This run uses the IHP SG13G2 PDK with a modified .lib file. The gates' delay, capacitance and power values were changed, so the results differ from those of the original IHP SG13G2. The other PDK files (.lef, .gds, wire RC) are unchanged.

==> src/rtl/adder_share_ctrl.sv <==
// adder_share_ctrl: time-shares one external combinational WIDTH-bit adder
// between two requesters. Operands are registered and presented to the adder
// for one CALC cycle. The adder's sum, overflow and carry are captured and then
// returned on the owning port's response channel. Both the request and the
// response channels use valid/ready handshakes.
module adder_share_ctrl #(
  parameter int WIDTH = 32,
  parameter bit RR    = 1'b1
) (
  input  logic             clock,
  input  logic             reset,
  input  logic [1:0]       req_valid,
  output logic [1:0]       req_ready,
  input  logic [WIDTH-1:0] req_a0,
  input  logic [WIDTH-1:0] req_a1,
  input  logic [WIDTH-1:0] req_b0,
  input  logic [WIDTH-1:0] req_b1,
  input  logic [1:0]       req_sub,
  output logic [1:0]       rsp_valid,
  input  logic [1:0]       rsp_ready,
  output logic [WIDTH-1:0] rsp_sum,
  output logic             rsp_ovf,
  output logic             rsp_cout,
  output logic [WIDTH-1:0] add_a,
  output logic [WIDTH-1:0] add_b,
  output logic             add_cin,
  input  logic [WIDTH-1:0] add_s,
  input  logic             add_ovf,
  input  logic             add_cout
);

  typedef enum logic [1:0] {
    ST_IDLE = 2'd0,
    ST_CALC = 2'd1,
    ST_RESP = 2'd2
  } state_e;

  state_e             state_q, state_d;
  logic               owner_q, owner_d;
  logic               last_grant_q, last_grant_d;
  logic [WIDTH-1:0]   add_a_q, add_a_d;
  logic [WIDTH-1:0]   add_b_q, add_b_d;
  logic               add_cin_q, add_cin_d;
  logic [WIDTH-1:0]   rsp_sum_q, rsp_sum_d;
  logic               rsp_ovf_q, rsp_ovf_d;
  logic               rsp_cout_q, rsp_cout_d;

  logic [1:0]         grant_s;
  logic [WIDTH-1:0]   sel_a_s;
  logic [WIDTH-1:0]   sel_b_s;
  logic               sel_sub_s;

  // Arbitration: a lone requester wins; a tie goes to round-robin or to port 0
  always_comb begin
    grant_s = 2'b00;
    case (req_valid)
      2'b01:   grant_s = 2'b01;
      2'b10:   grant_s = 2'b10;
      2'b11: begin
        if (RR) begin
          grant_s = last_grant_q ? 2'b01 : 2'b10;
        end else begin
          grant_s = 2'b01;
        end
      end
      default: grant_s = 2'b00;
    endcase
  end

  // Operand mux: select the winning port's operands and operation
  always_comb begin
    sel_a_s   = req_a0;
    sel_b_s   = req_b0;
    sel_sub_s = req_sub[0];
    if (grant_s[1]) begin
      sel_a_s   = req_a1;
      sel_b_s   = req_b1;
      sel_sub_s = req_sub[1];
    end else begin
      sel_a_s   = req_a0;
      sel_b_s   = req_b0;
      sel_sub_s = req_sub[0];
    end
  end

  // Next-state and output decode of the IDLE -> CALC -> RESP sequencer
  always_comb begin
    state_d      = state_q;
    owner_d      = owner_q;
    last_grant_d = last_grant_q;
    add_a_d      = add_a_q;
    add_b_d      = add_b_q;
    add_cin_d    = add_cin_q;
    rsp_sum_d    = rsp_sum_q;
    rsp_ovf_d    = rsp_ovf_q;
    rsp_cout_d   = rsp_cout_q;
    req_ready    = 2'b00;
    rsp_valid    = 2'b00;
    case (state_q)
      ST_IDLE: begin
        req_ready = grant_s;
        if (grant_s != 2'b00) begin
          owner_d      = grant_s[1];
          last_grant_d = grant_s[1];
          add_a_d      = sel_a_s;
          // Subtract is A + ~B + 1: invert B here, the carry-in supplies the +1
          add_b_d      = sel_sub_s ? ~sel_b_s : sel_b_s;
          add_cin_d    = sel_sub_s;
          state_d      = ST_CALC;
        end else begin
          state_d      = ST_IDLE;
        end
      end
      ST_CALC: begin
        rsp_sum_d  = add_s;
        rsp_ovf_d  = add_ovf;
        rsp_cout_d = add_cout;
        state_d    = ST_RESP;
      end
      ST_RESP: begin
        rsp_valid = owner_q ? 2'b10 : 2'b01;
        if (rsp_ready[owner_q]) begin
          state_d = ST_IDLE;
        end else begin
          state_d = ST_RESP;
        end
      end
      default: begin
        state_d = ST_IDLE;
      end
    endcase
  end

  // State and datapath registers; reset abandons any operation in flight
  always_ff @(posedge clock) begin
    if (reset) begin
      state_q      <= ST_IDLE;
      owner_q      <= 1'b0;
      last_grant_q <= 1'b1;
      add_a_q      <= {WIDTH{1'b0}};
      add_b_q      <= {WIDTH{1'b0}};
      add_cin_q    <= 1'b0;
      rsp_sum_q    <= {WIDTH{1'b0}};
      rsp_ovf_q    <= 1'b0;
      rsp_cout_q   <= 1'b0;
    end else begin
      state_q      <= state_d;
      owner_q      <= owner_d;
      last_grant_q <= last_grant_d;
      add_a_q      <= add_a_d;
      add_b_q      <= add_b_d;
      add_cin_q    <= add_cin_d;
      rsp_sum_q    <= rsp_sum_d;
      rsp_ovf_q    <= rsp_ovf_d;
      rsp_cout_q   <= rsp_cout_d;
    end
  end

  assign add_a    = add_a_q;
  assign add_b    = add_b_q;
  assign add_cin  = add_cin_q;
  assign rsp_sum  = rsp_sum_q;
  assign rsp_ovf  = rsp_ovf_q;
  assign rsp_cout = rsp_cout_q;

endmodule
==> config.mk <==
export PLATFORM = ihp-sg13g2
export DESIGN_NAME = adder_share_ctrl
export DESIGN_NICKNAME = d
export VERILOG_FILES = /design/src/rtl/adder_share_ctrl.sv
export SDC_FILE = /design/constraint.sdc
export NUM_CORES = 1
export LEC_CHECK = 0
export BUFFER_PORTS_ARGS = -buffer_cell sg13g2_buf_2
export CAP_MARGIN = 20
export CORE_ASPECT_RATIO = 1.25
export CORE_MARGIN = 22
export CORE_UTILIZATION = 44
export CTS_BUF_LIST = sg13g2_buf_8 sg13g2_buf_16
export DETAILED_ROUTE_END_ITERATION = 10
export HOLD_SLACK_MARGIN = 0.05
export LIB_FILES = /design/modified/sg13g2_stdcell_typ_1p20V_25C.lib
export PLACE_DENSITY = 0.84
export SLEW_MARGIN = 20
export SYNTH_ARGS = -nofsm -noshare
export SYNTH_HDL_FRONTEND = slang
export SYNTH_SLANG_ARGS = --single-unit
==> constraint.sdc <==
create_clock -name clock -period 1.4 [get_ports clock]
set_input_delay 0.28 -clock clock [delete_from_list [all_inputs] [get_ports clock]]
set_output_delay 0.28 -clock clock [all_outputs]
set_load 0.02 [all_outputs]
==> ihp-sg13g2_excerpts/config.mk <==
# Some lines of ihp-sg13g2/config.mk
# The design's config.mk overrides what is set with ?=.
export DONT_USE_CELLS += \
sg13g2_lgcp_1 \
sg13g2_sighold \
sg13g2_slgcp_1 \
sg13g2_dfrbp_2
export MIN_ROUTING_LAYER    ?= Metal2
export MAX_ROUTING_LAYER    ?= Metal5
==> ihp-sg13g2_excerpts/tech.lef <==
# Some lines of ihp-sg13g2/lef/sg13g2_tech.lef
LAYER Metal2
  TYPE ROUTING ;
  DIRECTION VERTICAL ;
  PITCH 0.48 ;
  WIDTH 0.20 ;
END Metal2
LAYER Metal3
  TYPE ROUTING ;
  DIRECTION HORIZONTAL ;
  PITCH 0.42 ;
  WIDTH 0.20 ;
END Metal3
LAYER Metal4
  TYPE ROUTING ;
  DIRECTION VERTICAL ;
  PITCH 0.48 ;
  WIDTH 0.20 ;
END Metal4
LAYER Metal5
  TYPE ROUTING ;
  DIRECTION HORIZONTAL ;
  PITCH 0.42 ;
  WIDTH 0.20 ;
END Metal5
# Some lines of ihp-sg13g2/lef/sg13g2_stdcell.lef
SITE CoreSite
  CLASS CORE ;
  SIZE 0.48 BY 3.78 ;
END CoreSite
==> ihp-sg13g2_excerpts/setRC.tcl <==
# Some lines of ihp-sg13g2/setRC.tcl
# kohm/um and pF/um, for estimates until the routed wires are extracted.
set_layer_rc -layer Metal2 -resistance 2.53519E-03 -capacitance 1.69121E-04
set_layer_rc -layer Metal3 -resistance 1.54329E-03 -capacitance 1.82832E-04
set_layer_rc -layer Metal4 -resistance 6.31424E-04 -capacitance 1.66454E-04
set_layer_rc -layer Metal5 -resistance 6.84051E-04 -capacitance 8.57431E-05
set_wire_rc -signal -resistance 2.07259E-03 -capacitance 1.73072E-04
set_wire_rc -clock -resistance 2.48603E-03 -capacitance 1.44812E-04
==> ihp-sg13g2_excerpts/modified/cells.lib <==
/* modified .lib: these are not the original PDK's values */
/* An excerpt, not the whole library; the values are the modified ones that the flow read. Cells:
   for some kinds of gate, the type with the most total area after synthesis of run 1. Some cells of
   the worst setup path after layout of run 1 are included. Delay tables are given for some arcs of
   that path, cut to the rows and columns near its slews and loads. Further tables are examples,
   with their first few index points only. Everything else is left out. */
/* /design/modified/sg13g2_stdcell_typ_1p20V_25C.lib (modified) */
library (sg13g2_stdcell_typ_1p20V_25C) {
  delay_model : table_lookup;
  capacitive_load_unit (1,pf);
  leakage_power_unit : "1pW";
  time_unit : "1ns";
  voltage_unit : "1V";
  nom_voltage : 1.2;
  power_lut_template (POWER_7x7ds1) {
    variable_1 : input_transition_time;
    variable_2 : total_output_net_capacitance;
  }
  lu_table_template (TIMING_DELAY_7x7ds1) {
    variable_1 : input_net_transition;
    variable_2 : total_output_net_capacitance;
  }
  power_lut_template (passive_POWER_7x1ds1) {
    variable_1 : input_transition_time;
  }
  cell (sg13g2_a21oi_1) {
    area : 9.072;
    cell_leakage_power : 60.6728;
    pin (Y) {
      direction : "output";
      function : "!((A1*A2)+B1)";
      max_capacitance : 0.3;
      timing () {
        related_pin : "A1";
        timing_sense : negative_unate;
        timing_type : combinational;
        cell_rise (TIMING_DELAY_7x7ds1) {
          index_1 ("0.0186, 0.0966");
          index_2 ("0.001, 0.0234, 0.039");
          values ( \
            "0.0370591, 0.141175, 0.212301", \
            "0.0573918, 0.166818, 0.238279" \
          );
        }
      }
      internal_power () {
        related_pin : "B1";
        rise_power (POWER_7x7ds1) {
          index_1 ("0.0186, 0.0966, 0.174");
          index_2 ("0.001, 0.0234");
          values ( \
            "0.00165358, 0.00198351", \
            "0.00160976, 0.00180001", \
            "0.00172331, 0.00174356" \
          );
        }
      }
    }
    pin (A1) {
      direction : "input";
      capacitance : 0.00198919;
    }
    pin (A2) {
      direction : "input";
      capacitance : 0.00201266;
    }
    pin (B1) {
      direction : "input";
      capacitance : 0.00189967;
    }
  }
  cell (sg13g2_and2_1) {
    area : 9.072;
    pin (X) {
      direction : "output";
      function : "(A*B)";
      max_capacitance : 0.3;
      timing () {
        related_pin : "B";
        timing_sense : positive_unate;
        timing_type : combinational;
        cell_fall (TIMING_DELAY_7x7ds1) {
          index_1 ("0.0186, 0.0966");
          index_2 ("0.001, 0.0234");
          values ( \
            "0.0940105, 0.180486", \
            "0.14897, 0.237176" \
          );
        }
      }
    }
    pin (A) {
      direction : "input";
      capacitance : 0.00200862;
    }
    pin (B) {
      direction : "input";
      capacitance : 0.00200353;
    }
  }
  cell (sg13g2_and2_2) {
    area : 10.8864;
    pin (X) {
      direction : "output";
      function : "(A*B)";
      max_capacitance : 0.6;
      timing () {
        related_pin : "B";
        timing_sense : positive_unate;
        timing_type : combinational;
        cell_fall (TIMING_DELAY_7x7ds1) {
          index_1 ("0.0186, 0.0966, 0.174");
          index_2 ("0.001, 0.0468, 0.078");
          values ( \
            "0.11398, 0.212932, 0.267303", \
            "0.174643, 0.274923, 0.329349", \
            "0.21761, 0.320999, 0.375617" \
          );
        }
      }
    }
    pin (A) {
      direction : "input";
      capacitance : 0.00200553;
    }
    pin (B) {
      direction : "input";
      capacitance : 0.00201704;
    }
  }
  cell (sg13g2_and3_1) {
    area : 12.7008;
    cell_leakage_power : 98.2635;
    pin (X) {
      direction : "output";
      function : "(A*B*C)";
      max_capacitance : 0.3;
    }
    pin (A) {
      direction : "input";
      capacitance : 0.00200322;
    }
    pin (B) {
      direction : "input";
      capacitance : 0.00198638;
    }
    pin (C) {
      direction : "input";
      capacitance : 0.00199276;
    }
  }
  cell (sg13g2_buf_2) {
    area : 9.072;
    cell_leakage_power : 90.7725;
    pin (X) {
      direction : "output";
      function : "A";
      max_capacitance : 0.6;
      timing () {
        related_pin : "A";
        timing_sense : positive_unate;
        timing_type : combinational;
        cell_fall (TIMING_DELAY_7x7ds1) {
          index_1 ("0.0186, 0.0966, 0.174");
          index_2 ("0.001, 0.0468, 0.078");
          values ( \
            "0.0689839, 0.138502, 0.178208", \
            "0.109981, 0.180968, 0.22077", \
            "0.136936, 0.210075, 0.25005" \
          );
        }
      }
    }
    pin (A) {
      direction : "input";
      capacitance : 0.00209541;
    }
  }
  cell (sg13g2_dfrbpq_1) {
    area : 48.9888;
    cell_leakage_power : 275.679;
    pin (Q) {
      direction : "output";
      function : "IQ";
      max_capacitance : 0.3;
      timing () {
        related_pin : "CLK";
        timing_sense : non_unate;
        timing_type : rising_edge;
        cell_rise (TIMING_DELAY_7x7ds1) {
          index_1 ("0.0186, 0.0966");
          index_2 ("0.001, 0.0234, 0.039");
          values ( \
            "0.157875, 0.223772, 0.267521", \
            "0.195822, 0.262299, 0.306165" \
          );
        }
      }
    }
    pin (CLK) {
      direction : "input";
      capacitance : 0.00274198;
      internal_power () {
        rise_power (passive_POWER_7x1ds1) {
          index_1 ("0.0186, 0.0966");
          values ( \
            "0.0104945, 0.0101275" \
          );
        }
      }
    }
    pin (D) {
      direction : "input";
      capacitance : 0.00140542;
    }
    pin (RESET_B) {
      direction : "input";
      capacitance : 0.00503579;
    }
    ff (IQ,IQN) {
      clear : "RESET_B'";
      clocked_on : "CLK";
      next_state : "D";
    }
  }
  cell (sg13g2_inv_2) {
    area : 7.2576;
    cell_leakage_power : 94.467;
    pin (Y) {
      direction : "output";
      function : "!(A)";
      max_capacitance : 0.6;
      timing () {
        related_pin : "A";
        timing_sense : negative_unate;
        timing_type : combinational;
        cell_rise (TIMING_DELAY_7x7ds1) {
          index_1 ("0.0186, 0.0966, 0.174");
          index_2 ("0.001, 0.0468, 0.078");
          values ( \
            "0.0248557, 0.11718, 0.177293", \
            "0.0467923, 0.176135, 0.238659", \
            "0.0574438, 0.222546, 0.292573" \
          );
        }
      }
    }
    pin (A) {
      direction : "input";
      capacitance : 0.00505064;
    }
  }
  cell (sg13g2_mux2_1) {
    area : 18.144;
    cell_leakage_power : 137.95;
    pin (X) {
      direction : "output";
      function : "(!S*A0)+(S*A1)";
      max_capacitance : 0.3;
      timing () {
        related_pin : "A0";
        timing_sense : positive_unate;
        timing_type : combinational;
        cell_rise (TIMING_DELAY_7x7ds1) {
          index_1 ("0.0186, 0.0966");
          index_2 ("0.001, 0.0234");
          values ( \
            "0.074652, 0.141382", \
            "0.108209, 0.175254" \
          );
        }
      }
    }
    pin (A0) {
      direction : "input";
      capacitance : 0.00180736;
    }
    pin (A1) {
      direction : "input";
      capacitance : 0.001875;
    }
    pin (S) {
      direction : "input";
      capacitance : 0.0032827;
    }
  }
  cell (sg13g2_nand2_1) {
    area : 7.2576;
    cell_leakage_power : 59.3093;
    pin (Y) {
      direction : "output";
      function : "!(A*B)";
      max_capacitance : 0.3;
    }
    pin (A) {
      direction : "input";
      capacitance : 0.00207787;
    }
    pin (B) {
      direction : "input";
      capacitance : 0.00214425;
    }
  }
  cell (sg13g2_nand2_2) {
    area : 10.8864;
    pin (Y) {
      direction : "output";
      function : "!(A*B)";
      max_capacitance : 0.6;
      timing () {
        related_pin : "A";
        timing_sense : negative_unate;
        timing_type : combinational;
        cell_fall (TIMING_DELAY_7x7ds1) {
          index_1 ("0.0186, 0.0966");
          index_2 ("0.001, 0.0468");
          values ( \
            "0.032478, 0.15033", \
            "0.0569371, 0.198765" \
          );
        }
      }
    }
    pin (A) {
      direction : "input";
      capacitance : 0.00402597;
    }
    pin (B) {
      direction : "input";
      capacitance : 0.00411345;
    }
  }
  cell (sg13g2_nor2b_1) {
    area : 9.072;
    cell_leakage_power : 105.509;
    pin (Y) {
      direction : "output";
      function : "!(A+!B_N)";
      max_capacitance : 0.3;
      timing () {
        related_pin : "A";
        timing_sense : negative_unate;
        timing_type : combinational;
        cell_rise (TIMING_DELAY_7x7ds1) {
          index_1 ("0.0186, 0.0966, 0.174");
          index_2 ("0.001, 0.0234");
          values ( \
            "0.0314366, 0.149598", \
            "0.0518461, 0.18099", \
            "0.0628485, 0.210754" \
          );
        }
      }
    }
    pin (A) {
      direction : "input";
      capacitance : 0.00228031;
    }
    pin (B_N) {
      direction : "input";
      capacitance : 0.00176743;
    }
  }
  cell (sg13g2_o21ai_1) {
    area : 9.072;
    cell_leakage_power : 108.91;
    pin (Y) {
      direction : "output";
      function : "!((A1+A2)*B1)";
      max_capacitance : 0.3;
      timing () {
        related_pin : "A1";
        timing_sense : negative_unate;
        timing_type : combinational;
        cell_rise (TIMING_DELAY_7x7ds1) {
          index_1 ("0.0186, 0.0966");
          index_2 ("0.001, 0.0234");
          values ( \
            "0.0695152, 0.232572", \
            "0.0991622, 0.266273" \
          );
        }
      }
    }
    pin (A1) {
      direction : "input";
      capacitance : 0.00330412;
    }
    pin (A2) {
      direction : "input";
      capacitance : 0.00327379;
    }
    pin (B1) {
      direction : "input";
      capacitance : 0.00314544;
    }
  }
  cell (sg13g2_tiehi) {
    area : 7.2576;
    cell_leakage_power : 33.6783;
    pin (L_HI) {
      direction : "output";
      function : "1";
    }
  }
  cell (sg13g2_xnor2_1) {
    area : 14.5152;
    cell_leakage_power : 130.494;
    pin (Y) {
      direction : "output";
      function : "!(A^B)";
      max_capacitance : 0.3;
      timing () {
        related_pin : "A";
        timing_sense : non_unate;
        timing_type : combinational;
        cell_rise (TIMING_DELAY_7x7ds1) {
          index_1 ("0.0186, 0.0966, 0.174");
          index_2 ("0.001, 0.0234, 0.039");
          values ( \
            "0.0478686, 0.164045, 0.243185", \
            "0.0721053, 0.192353, 0.271814", \
            "0.0871615, 0.216803, 0.29695" \
          );
        }
      }
      internal_power () {
        related_pin : "B";
        rise_power (POWER_7x7ds1) {
          index_1 ("0.0186, 0.0966");
          index_2 ("0.001, 0.0234, 0.039");
          values ( \
            "0.00922741, 0.00918906, 0.00897971", \
            "0.00883627, 0.00901914, 0.0089747" \
          );
        }
      }
    }
    pin (A) {
      direction : "input";
      capacitance : 0.00466609;
    }
    pin (B) {
      direction : "input";
      capacitance : 0.0042233;
    }
  }
}
The following results are with the modified .lib, not the original.
Use of the excerpt's cells after synthesis of run 1
{ "synth_cell_usage": {"columns": ["cell", "count", "total_area_um2"], "rows": [
  ["dfrbpq_1", 103, 5045.8],
  ["xnor2_1", 64, 929.0],
  ["a21oi_1", 101, 916.3],
  ["o21ai_1", 66, 598.8],
  ["mux2_1", 32, 580.6],
  ["nand2_1", 70, 508.0],
  ["and3_1", 33, 419.1],
  ["buf_2", 26, 235.9],
  ["nor2b_1", 4, 36.3],
  ["nand2_2", 3, 32.7],
  ["and2_1", 3, 27.2],
  ["inv_2", 1, 7.3],
  ["tiehi", 1, 7.3],
  ["types not in the excerpt (11)", 76, 943.4],
  ["total", 583, 10287.6]
]} }

Cell delays on the worst setup path of the routed design of run 1
Extracted parasitics: loads include the wires, and delays are computed at the effective capacitance, not at the whole load.
{ "layout_launch": {"kind": "reg2out", "launch_clock_arrival_ns": 0.3011} }
{ "layout_path_arcs": {"columns": ["cell", "pins", "edges", "input_wire_delay_ns", "input_slew_ns", "output_load_pF", "arc_delay_ns", "t_out_ns"], "rows": [
  ["dfrbpq_1", "CLK to Q", "rise to rise", 0.0000, 0.0331, 0.0128, 0.1996, 0.5008],
  ["nand2_2", "A to Y", "rise to fall", 0.0002, 0.0614, 0.0168, 0.0912, 0.5921],
  ["and2_2", "B to X", "fall to fall", 0.0001, 0.0772, 0.0132, 0.1859, 0.7782],
  ["and2_1", "B to X", "fall to fall", 0.0004, 0.0548, 0.0025, 0.1253, 0.9038],
  ["buf_2", "A to X", "fall to fall", 0.0000, 0.0310, 0.0302, 0.1192, 1.0230]
]} }
{ "layout_path_end": {"arrival_time_ns": 1.0242, "required_time_ns": 1.1200, "setup_slack_ns": 0.0958} }

The following results are with the modified .lib, not the original.
==> results of run 1 <==
cells by family (layout without fill, tap and decap cells):
| family | count (synthesis) | count (layout) | share of synthesized area (%) |
|---|---|---|---|
| compound gates | 169 | 169 | 14.9 |
| xor+xnor | 64 | 64 | 9.03 |
| buf+inv | 60 | 388 | 7.72 |
| flops | 103 | 103 | 49.0 |
| mux | 32 | 32 | 5.64 |
| other cells | 1 | 103 | 0.0705 |
| simple gates | 154 | 154 | 13.5 |
layout by cell type, fill, tap and decap left out, types with 3 or more instances in the layout:
master / count
xnor2_1: 64
buf_2: 282
inv_1: 10
nand2_1: 70
nand2_2: 3
nor2_1: 4
buf_1: 78
tiehi: 103
dfrbpq_1: 103
nand2b_1: 3
and3_1: 33
mux2_1: 32
o21ai_1: 66
nand3_1: 32
a21oi_1: 101
buf_16: 16
nor2b_1: 4
report_power, final:
group          switching, mW  total, mW  internal, mW
sequential            0.0871       4.22          4.13
clock                  0.843       2.52          1.68
combinational          0.707       1.27         0.563
final cells by class:
cell class	instances	area, um2
inverter	2	12.7
fill	1232	9020
multi-input combinational	419	4440
tie	103	748
clock inverter	9	49.0
timing repair buffer	360	3120
sequential	103	5050
clock buffer	17	749
final timing paths:
kind / startpoint / endpoint / slack, ns
setup / recovery: last_grant_q$_SDFFE_PP1P_ / req_ready[1] / 0.1
hold / removal: reset / rsp_sum[13]$_SDFFE_PP0P_ / 0.13
setup reg to reg: state_q[0]$_SDFF_PP0_ / add_a[15]$_SDFFE_PP0P_ / 0.17
hold reg to reg: rsp_sum[3]$_SDFFE_PP0P_ / rsp_sum[3]$_SDFFE_PP0P_ / 0.28
stage by stage:
step	cells	area, um2	worst slack, ns
final	1013	14200	0.0958
after global routing	1013	14200	0.00656
after CTS	1012	14200	0.00312
after detailed placement	986	13400	0.105
after global placement	986	13400	0.159
after floorplan	685	11000	0.387
repair_timing:
action                                  in CTS  in global routing
hold buffers                                 0                  0
endpoints found under the setup margin       0                  1
gates resized for setup                      0                  1
setup buffers                                0                  1
cell usage after synthesis (4+ instances only):
| cell type | number |
|---|---|
| buf_8 | 10 |
| nand2_1 | 70 |
| nor2b_1 | 4 |
| nand3_1 | 32 |
| o21ai_1 | 66 |
| buf_4 | 5 |
| nor2_1 | 4 |
| a21oi_1 | 101 |
| mux2_1 | 32 |
| buf_1 | 14 |
| and3_1 | 33 |
| xnor2_1 | 64 |
| buf_2 | 26 |
| dfrbpq_1 | 103 |
routing by layer:
layer | wire length [um] | vias to the layer above | track usage [%]
Metal1 | - | 2822 | -
Metal2 | 15500 | 2434 | 25.9
Metal3 | 11700 | 125 | 14.0
Metal4 | 874 | 0 | 0.368
Metal5 | 0 | - | 0
state kept, by name, indices dropped and copies added, names as in the netlist:
name          count
add_b            32
state_q           2
owner_q           1
rsp_cout          1
rsp_sum          32
last_grant_q      1
add_cin           1
rsp_ovf           1
add_a            32
==> impl_results.md, run 1 <==
- Status: finished with violations
- Failing checks: max-fanout violations
- DRC violations left: 0
- Syn avg cell area: about 18 um2
- Synth Flop Type: dfrbpq_1
- Endpoints failing hold: 0
- Path depth of the worst reg2reg path: 6
- # clock sinks: 103
- RSZ-0062 raised after global routing: false
- # Taps: 0
- Leakage: 375 nW
- Power Dens Cells: 565 nW/um2
- CTS Root Cell: buf_8
- Worst setup EP type: output port
- CTS tree: built
- Max capacitance violation total: 0
- Largest cells by area after synthesis: dfrbpq_1 (49%), xnor2_1 (9.0%), a21oi_1 (8.9%)
- Clock Skew: 0.00259 ns
- P&R area growth vs syn: 37.7%
- Cell depth of the worst setup path: 4
- Number of global-route vias before repair: 5479
- Crit path max-delay family: simple AND/OR/NAND/NOR gates
- Syn Inst Count: roughly 580
- Final Wtd Congestion: 0.591
- H-tree depth: 4
- Max incr delay on CP: 0.20 ns
- Initial antenna violation count: 0
- Post-layout net count: 1176
- Share of the synthesized area in the top cell type: 49.0%
- Final setup vio count: 0
- Hold path depth: 2
- Largest net degree at the start of global routing: 17
- F_max: 767 MHz
- Unique masters post-synth: 24
- Kind of critical path: flop to output port
- Hold slack final: about 0.13 ns
- Worst path bufs/invs: 1
- DR pass1 iterations: 4
- CTS Buf Count: 17
- I/O pin cnt: 273
- Cell-by-cell trace of the critical path: nand2_2, and2_2, and2_1, buf_2
- Slew margin rel.: about nine tenths
- Die Span X: 181 um
- Initial drt markers: 322
- CP max FO: 5
- CP Launch Type: flop
- Warning count from the yosys run: 1
- Initial Util: 44.4%
- Final min period: about 1.3 ns
- DP Wirelength: 23700 um
- Die area: 38900 um2
- Worst-skew pair later-pin latency: ~0.3 ns
- Post-synthesis instance area: ~10000 um2
- Final Util: ~61%
- Core area: 23200 um2
- Total Wirelength: 28100 um
- Setup tns final: 0 ns
- Overall Power: 8.01 mW
- Final Max Slew Viols: 0
- Global-route wire length before repair: 41400 um
- Worst slew pin tran: 0.268 ns
- IO buf count: 272
- Average routed wire per standard cell: 27.7 um
- HP Class: primary input to flop
- Clock Path Buffers: 2
- Clk slew on worst S/H paths: 0.03 ns
- N_diodes: 0
- Total GRT Usage: around a tenth
- FF+latch count, synth: 103
- Sequential share of the synthesized area: 49.0%
- Crit share post-route: 93.2%
- Vias: roughly 5400
- Pins over their fanout limit: 1
- Chip Height: between 200 and 250 um
- Vias per cell: 5.31
- Total gr overflow: 0
- Post-DRT Antenna Nets: 0
- Critical Path AT: 1.02 ns
- Critical-path top delay cell: dfrbpq_1
- Critical Path RT: between 1 and 1.5 ns
- Share of cells above drive strength 1: 30.2%
- Worst vdd ir: 9480 uV
- Row cnt: 45
- Leading area contributor after synthesis: dfrbpq_1
Power figures use the tool's default switching activity.
==> inputs of run 2 (changes only) <==
REMOVE_ABC_BUFFERS = 1   (was not set)
clock period = 1.36 ns   (was 1.4 ns; I/O delays follow)
The following results are with the modified .lib, not the original.
==> impl_results.md, run 2 (synthesis results as in run 1) <==
- Setup tns final: 0 ns
- CP Launch Type: flop
- Fill cells: 1218
- Status: finished with violations
- CTS Buf Count: 17
- DRC violations left: 0
- CTS tree: built
- Critical Path AT: 1.01 ns
- Final Max Slew Viols: 0
- H-tree depth: 4
- Worst slew pin tran: 0.231 ns
- Slew margin rel.: 90.8%
- Initial antenna violation count: 0
- Initial Util: 44.4%
- HP Class: primary input to flop
- Worst-skew pair later-pin latency: slightly above 0.3 ns
- # clock sinks: 103
- I/O pin cnt: between 200 and 300
- Total gr overflow: 0
- Global-route wire length before repair: about 40000 um
- Area after DPL: 13500 um2
- Commonest non-fill, non-tap cells in the layout: buf_2 (292), dfrbpq_1 (103), tiehi (103)
- Vias per cell: 5.32
- Worst Slack Setup Final: 0.0784 ns
- Max capacitance violation total: 0
- Critical Path RT: roughly 1.1 ns
- Vias: about 5400
- Kind of critical path: flop to output port
- Failing checks: max-fanout violations
- Power Dens Cells: 576 nW/um2
- RSZ-0062 raised after global routing: false
- DR pass1 iterations: 4
- P&R area growth vs syn: 38.7%
- Finished Layout Cells: 1022
- Total GRT Usage: 9.40%
- Final Wtd Congestion: roughly 0.61
- Die Span X: between 150 and 200 um
- Post-DRT Antenna Nets: 0
- Design Area, Final: 14300 um2
- Final min period: roughly 1.3 ns
- Largest net degree at the start of global routing: 17
- Endpoints failing hold: 0
- Post-layout net count: 1185
- CTS Root Cell: buf_8
- Number of global-route vias before repair: 5365
- F_max: ~780 MHz
- Die area: 38900 um2
- Inst Count DP: 996
- Total Wirelength: about 28000 um
- # Taps: 0
- Place WS: 0.0614 ns
- CP max FO: 3
- Share of cells above drive strength 1: 31.0%
- Pins over their fanout limit: 1
- Final Util: roughly 60%
- Post-CTS setup buffer count: 0
- Clock Path Buffers: 2
- Overall Power: 8.22 mW
- Leakage: between 300 and 400 nW
- N_diodes: 0
- IO buf count: 272
- Final setup vio count: 0
- Initial drt markers: 286
- Chip Height: 215 um
- Most common cell after layout, fill and taps aside: buf_2
- Row cnt: 45
- Worst setup EP type: output port
- Hold slack final: 0.133 ns
- Core area: roughly 23000 um2
- Clk slew on worst S/H paths: 0.03 ns
- Clock Skew: 0.00566 ns
- Average routed wire per standard cell: 27.1 um
- Worst vdd ir: 24300 uV
- DP Wirelength: 23400 um
- Crit share post-route: a little over nine tenths
## run 2: changes by cell type in the layout (fill, tap and decap cells not counted), sizes merged
| cell | previous run | this run |
|---|---|---|
| buf | 377 | 386 |
## run 2: area by class of cell
type,instances,area [um2],area share (%)
tie,103,748,5.24
sequential,103,5050,35.4
timing repair buffer,369,3220,22.6
multi-input combinational,419,4440,31.1
clock inverter,9,49.0,0.343
clock buffer,17,749,5.25
inverter,2,12.7,0.0890
## run 2: where the power goes
group | switching, mW | internal (mW)
sequential | 0.0892 | 4.25
combinational | 0.728 | 0.594
clock | 0.826 | 1.73
total | 1.64 | 6.57
## run 2: worst paths after layout
kind	startpoint	end	slack (ns)	cells after the start
max	last_grant_q$_SDFFE_PP1P_	req_ready[1]	0.08	4
min	add_s[30]	rsp_sum[30]$_SDFFE_PP0P_	0.13	3
max reg2reg	state_q[0]$_SDFF_PP0_	add_b[7]$_SDFFE_PP0P_	0.24	5
min reg2reg	rsp_sum[4]$_SDFFE_PP0P_	rsp_sum[4]$_SDFFE_PP0P_	0.29	2
## run 2: per-layer routing
layer,up-vias,track usage (%),wire length (um)
Metal1,2845,-,-
Metal2,2457,26.4,15600
Metal3,139,12.5,10700
Metal4,0,0.617,1390
Metal5,-,0,0
## run 2: critical path, stage by stage, from the launching register on
cell	delay, ns
dfrbpq_1	0.19
nand2_2	0.05
and2_1	0.16
and2_2	0.20
buf_8	0.10
## run 2: timing repair
| action | in CTS | in global routing |
|---|---|---|
| hold buffers | 0 | 0 |
| setup endpoints to repair | 0 | 1 |
| resized for setup | 0 | 2 |
| endpoints found under the hold margin | 0 | 0 |
==> inputs of run 3 (changes only) <==
CORE_UTILIZATION = 30   (was 44)
PLACE_DENSITY = 0.64   (was 0.84)
REMOVE_ABC_BUFFERS = not set   (was 1)
The following results are with the modified .lib, not the original.
==> impl_results.md, run 3 (synthesis results as in run 1) <==
- Status: finished with violations
- Failing checks: max-fanout violations
- HP Class: primary input to flop
- Crit path max-delay family: simple AND/OR/NAND/NOR gates
- Vias per cell: between 5 and 6
- Final setup vio count: 0
- CP max FO: 3
- Initial Util: 30.5%
- CTS Buf Count: 17
- Post-DRT Antenna Nets: 0
- Worst-skew pair later-pin latency: 0.31 ns
- Number of global-route vias before repair: 5346
- Final Wtd Congestion: 0.594
- CTS Root Cell: buf_8
- Worst slew pin tran: 0.318 ns
- DRC violations left: 0
- Flop2flop setup slack: between 0.1 and 0.15 ns
- Endpoints failing hold: 0
- # clock sinks: between 100 and 150
- F_max: between 700 and 800 MHz
- Final Max Slew Viols: 0
- RSZ-0062 raised after global routing: true
- Kind of critical path: flop to output port
- Row cnt: 54
- Share of cells above drive strength 1: between 30 and 40%
- Place WS: 0.0314 ns
- Overall Power: 8.24 mW
- Max incr delay on CP: 0.19 ns
- Crit share post-route: 93.2%
- Critical Path AT: 1.00 ns
- Post-layout net count: approximately 1200
- H-tree depth: 4
- IO buf count: 272
- Final min period: 1.27 ns
- Chip Height: 251 um
- DR pass1 iterations: 4
- CTS tree: built
- Clk slew on worst S/H paths: 0.03 ns
- Global-route wire length before repair: 40800 um
- Clock Path Buffers: 2
- Final Util: 42.3%
- Critical Path RT: roughly 1.1 ns
- Die area: 52600 um2
- Total GRT Usage: 7.16%
- Hold slack final: 0.127 ns
- P&R area growth vs syn: 38.7%
- Power Dens Cells: a little under 600 nW/um2
- Vias: a little over 5000
- # Taps: 0
- Worst Slack Setup Final: 0.0920 ns
- Leakage: 745 nW
- DP Wirelength: between 20000 and 25000 um
- Pins over their fanout limit: 1
- Worst setup EP type: output port
- I/O pin cnt: 273
- Cell-by-cell trace of the critical path: nand2_2, and2_2, and2_1, buf_8
- Initial antenna violation count: 0
- Die Span X: 210 um
- Most common cell after layout, fill and taps aside: buf_2
- Critical-path top delay cell: dfrbpq_2
- Average routed wire per standard cell: 27.8 um
- Worst vdd ir: 8350 uV
- CP Launch Type: flop
- Commonest non-fill, non-tap cells in the layout: buf_2 (292), tiehi (103), dfrbpq_1 (102)
- N_diodes: 0
- Core area: between 30000 and 40000 um2
- Slew margin rel.: 87.3%
- Finished Layout Cells: approximately 1000
- Total Wirelength: 28400 um
- Worst path bufs/invs: 1
- Initial drt markers: between 200 and 250
- Largest net degree at the start of global routing: 17
- Clock Skew: 0.00309 ns
- Max capacitance violation total: 0
- Inst Count DP: 994
- Total gr overflow: 0
==> run 3: changes by cell type in the layout (fill, tap and decap cells not counted) <==
cell,change
dfrbpq_2,+1
dfrbpq_1,-1
==> run 3: final cells by class <==
class / instances / area [um2]
multi-input combinational: 419 / 4440
clock buffer: 17 / 749
fill: 2121 / 19400
clock inverter: 9 / 49.0
tie: 103 / 748
timing repair buffer: 369 / 3220
sequential: 103 / 5050
inverter: 2 / 12.7
==> run 3: through the flow <==
step | TNS [ns] | instance area (um2)
2_1_floorplan | 0 | 11000
3_3_place_gp | 0 | 13400
3_5_place_dp | 0 | 13400
4_1_cts | 0 | 14300
5_1_grt | -0.00498 | 14300
6_report | 0 | 14300
==> run 3: worst min-delay path, stage by stage <==
cell and delay, ns:
buf_2 0.06, nand2_1 0.03, a21oi_1 0.04
==> run 3: layer usage <==
layer / up-vias / routed length, um / GRT usage, % / share of wire [%]
Metal1: 2846 / - / - / -
Metal2: 2304 / 15800 / 18.6 / 56
Metal5: - / 0 / 0 / 0
Metal4: 0 / 405 / 0.0687 / 1.4
Metal3: 38 / 12200 / 11.0 / 43
==> run 3: what timing repair did <==
action	4_1_cts	5_1_grt
pin swaps	0	0
hold buffers	0	0
resized for setup	3	0
endpoints found under the setup margin	1	1
setup buffers	1	2
hold endpoints to repair	0	0
==> run 3: final timing paths <==
path	start	endpoint	cells after the start
max	last_grant_q$_SDFFE_PP1P_	req_ready[1]	4
min	add_s[10]	rsp_sum[10]$_SDFFE_PP0P_	3
max reg2reg	last_grant_q$_SDFFE_PP1P_	add_b[7]$_SDFFE_PP0P_	7
min reg2reg	rsp_sum[10]$_SDFFE_PP0P_	rsp_sum[10]$_SDFFE_PP0P_	2
==> run 3: report_power, final <==
group	total [mW]	internal, mW	switching (mW)
Combinational	1.32	0.598	0.722
Clock	2.58	1.73	0.850
Sequential	4.34	4.25	0.0888
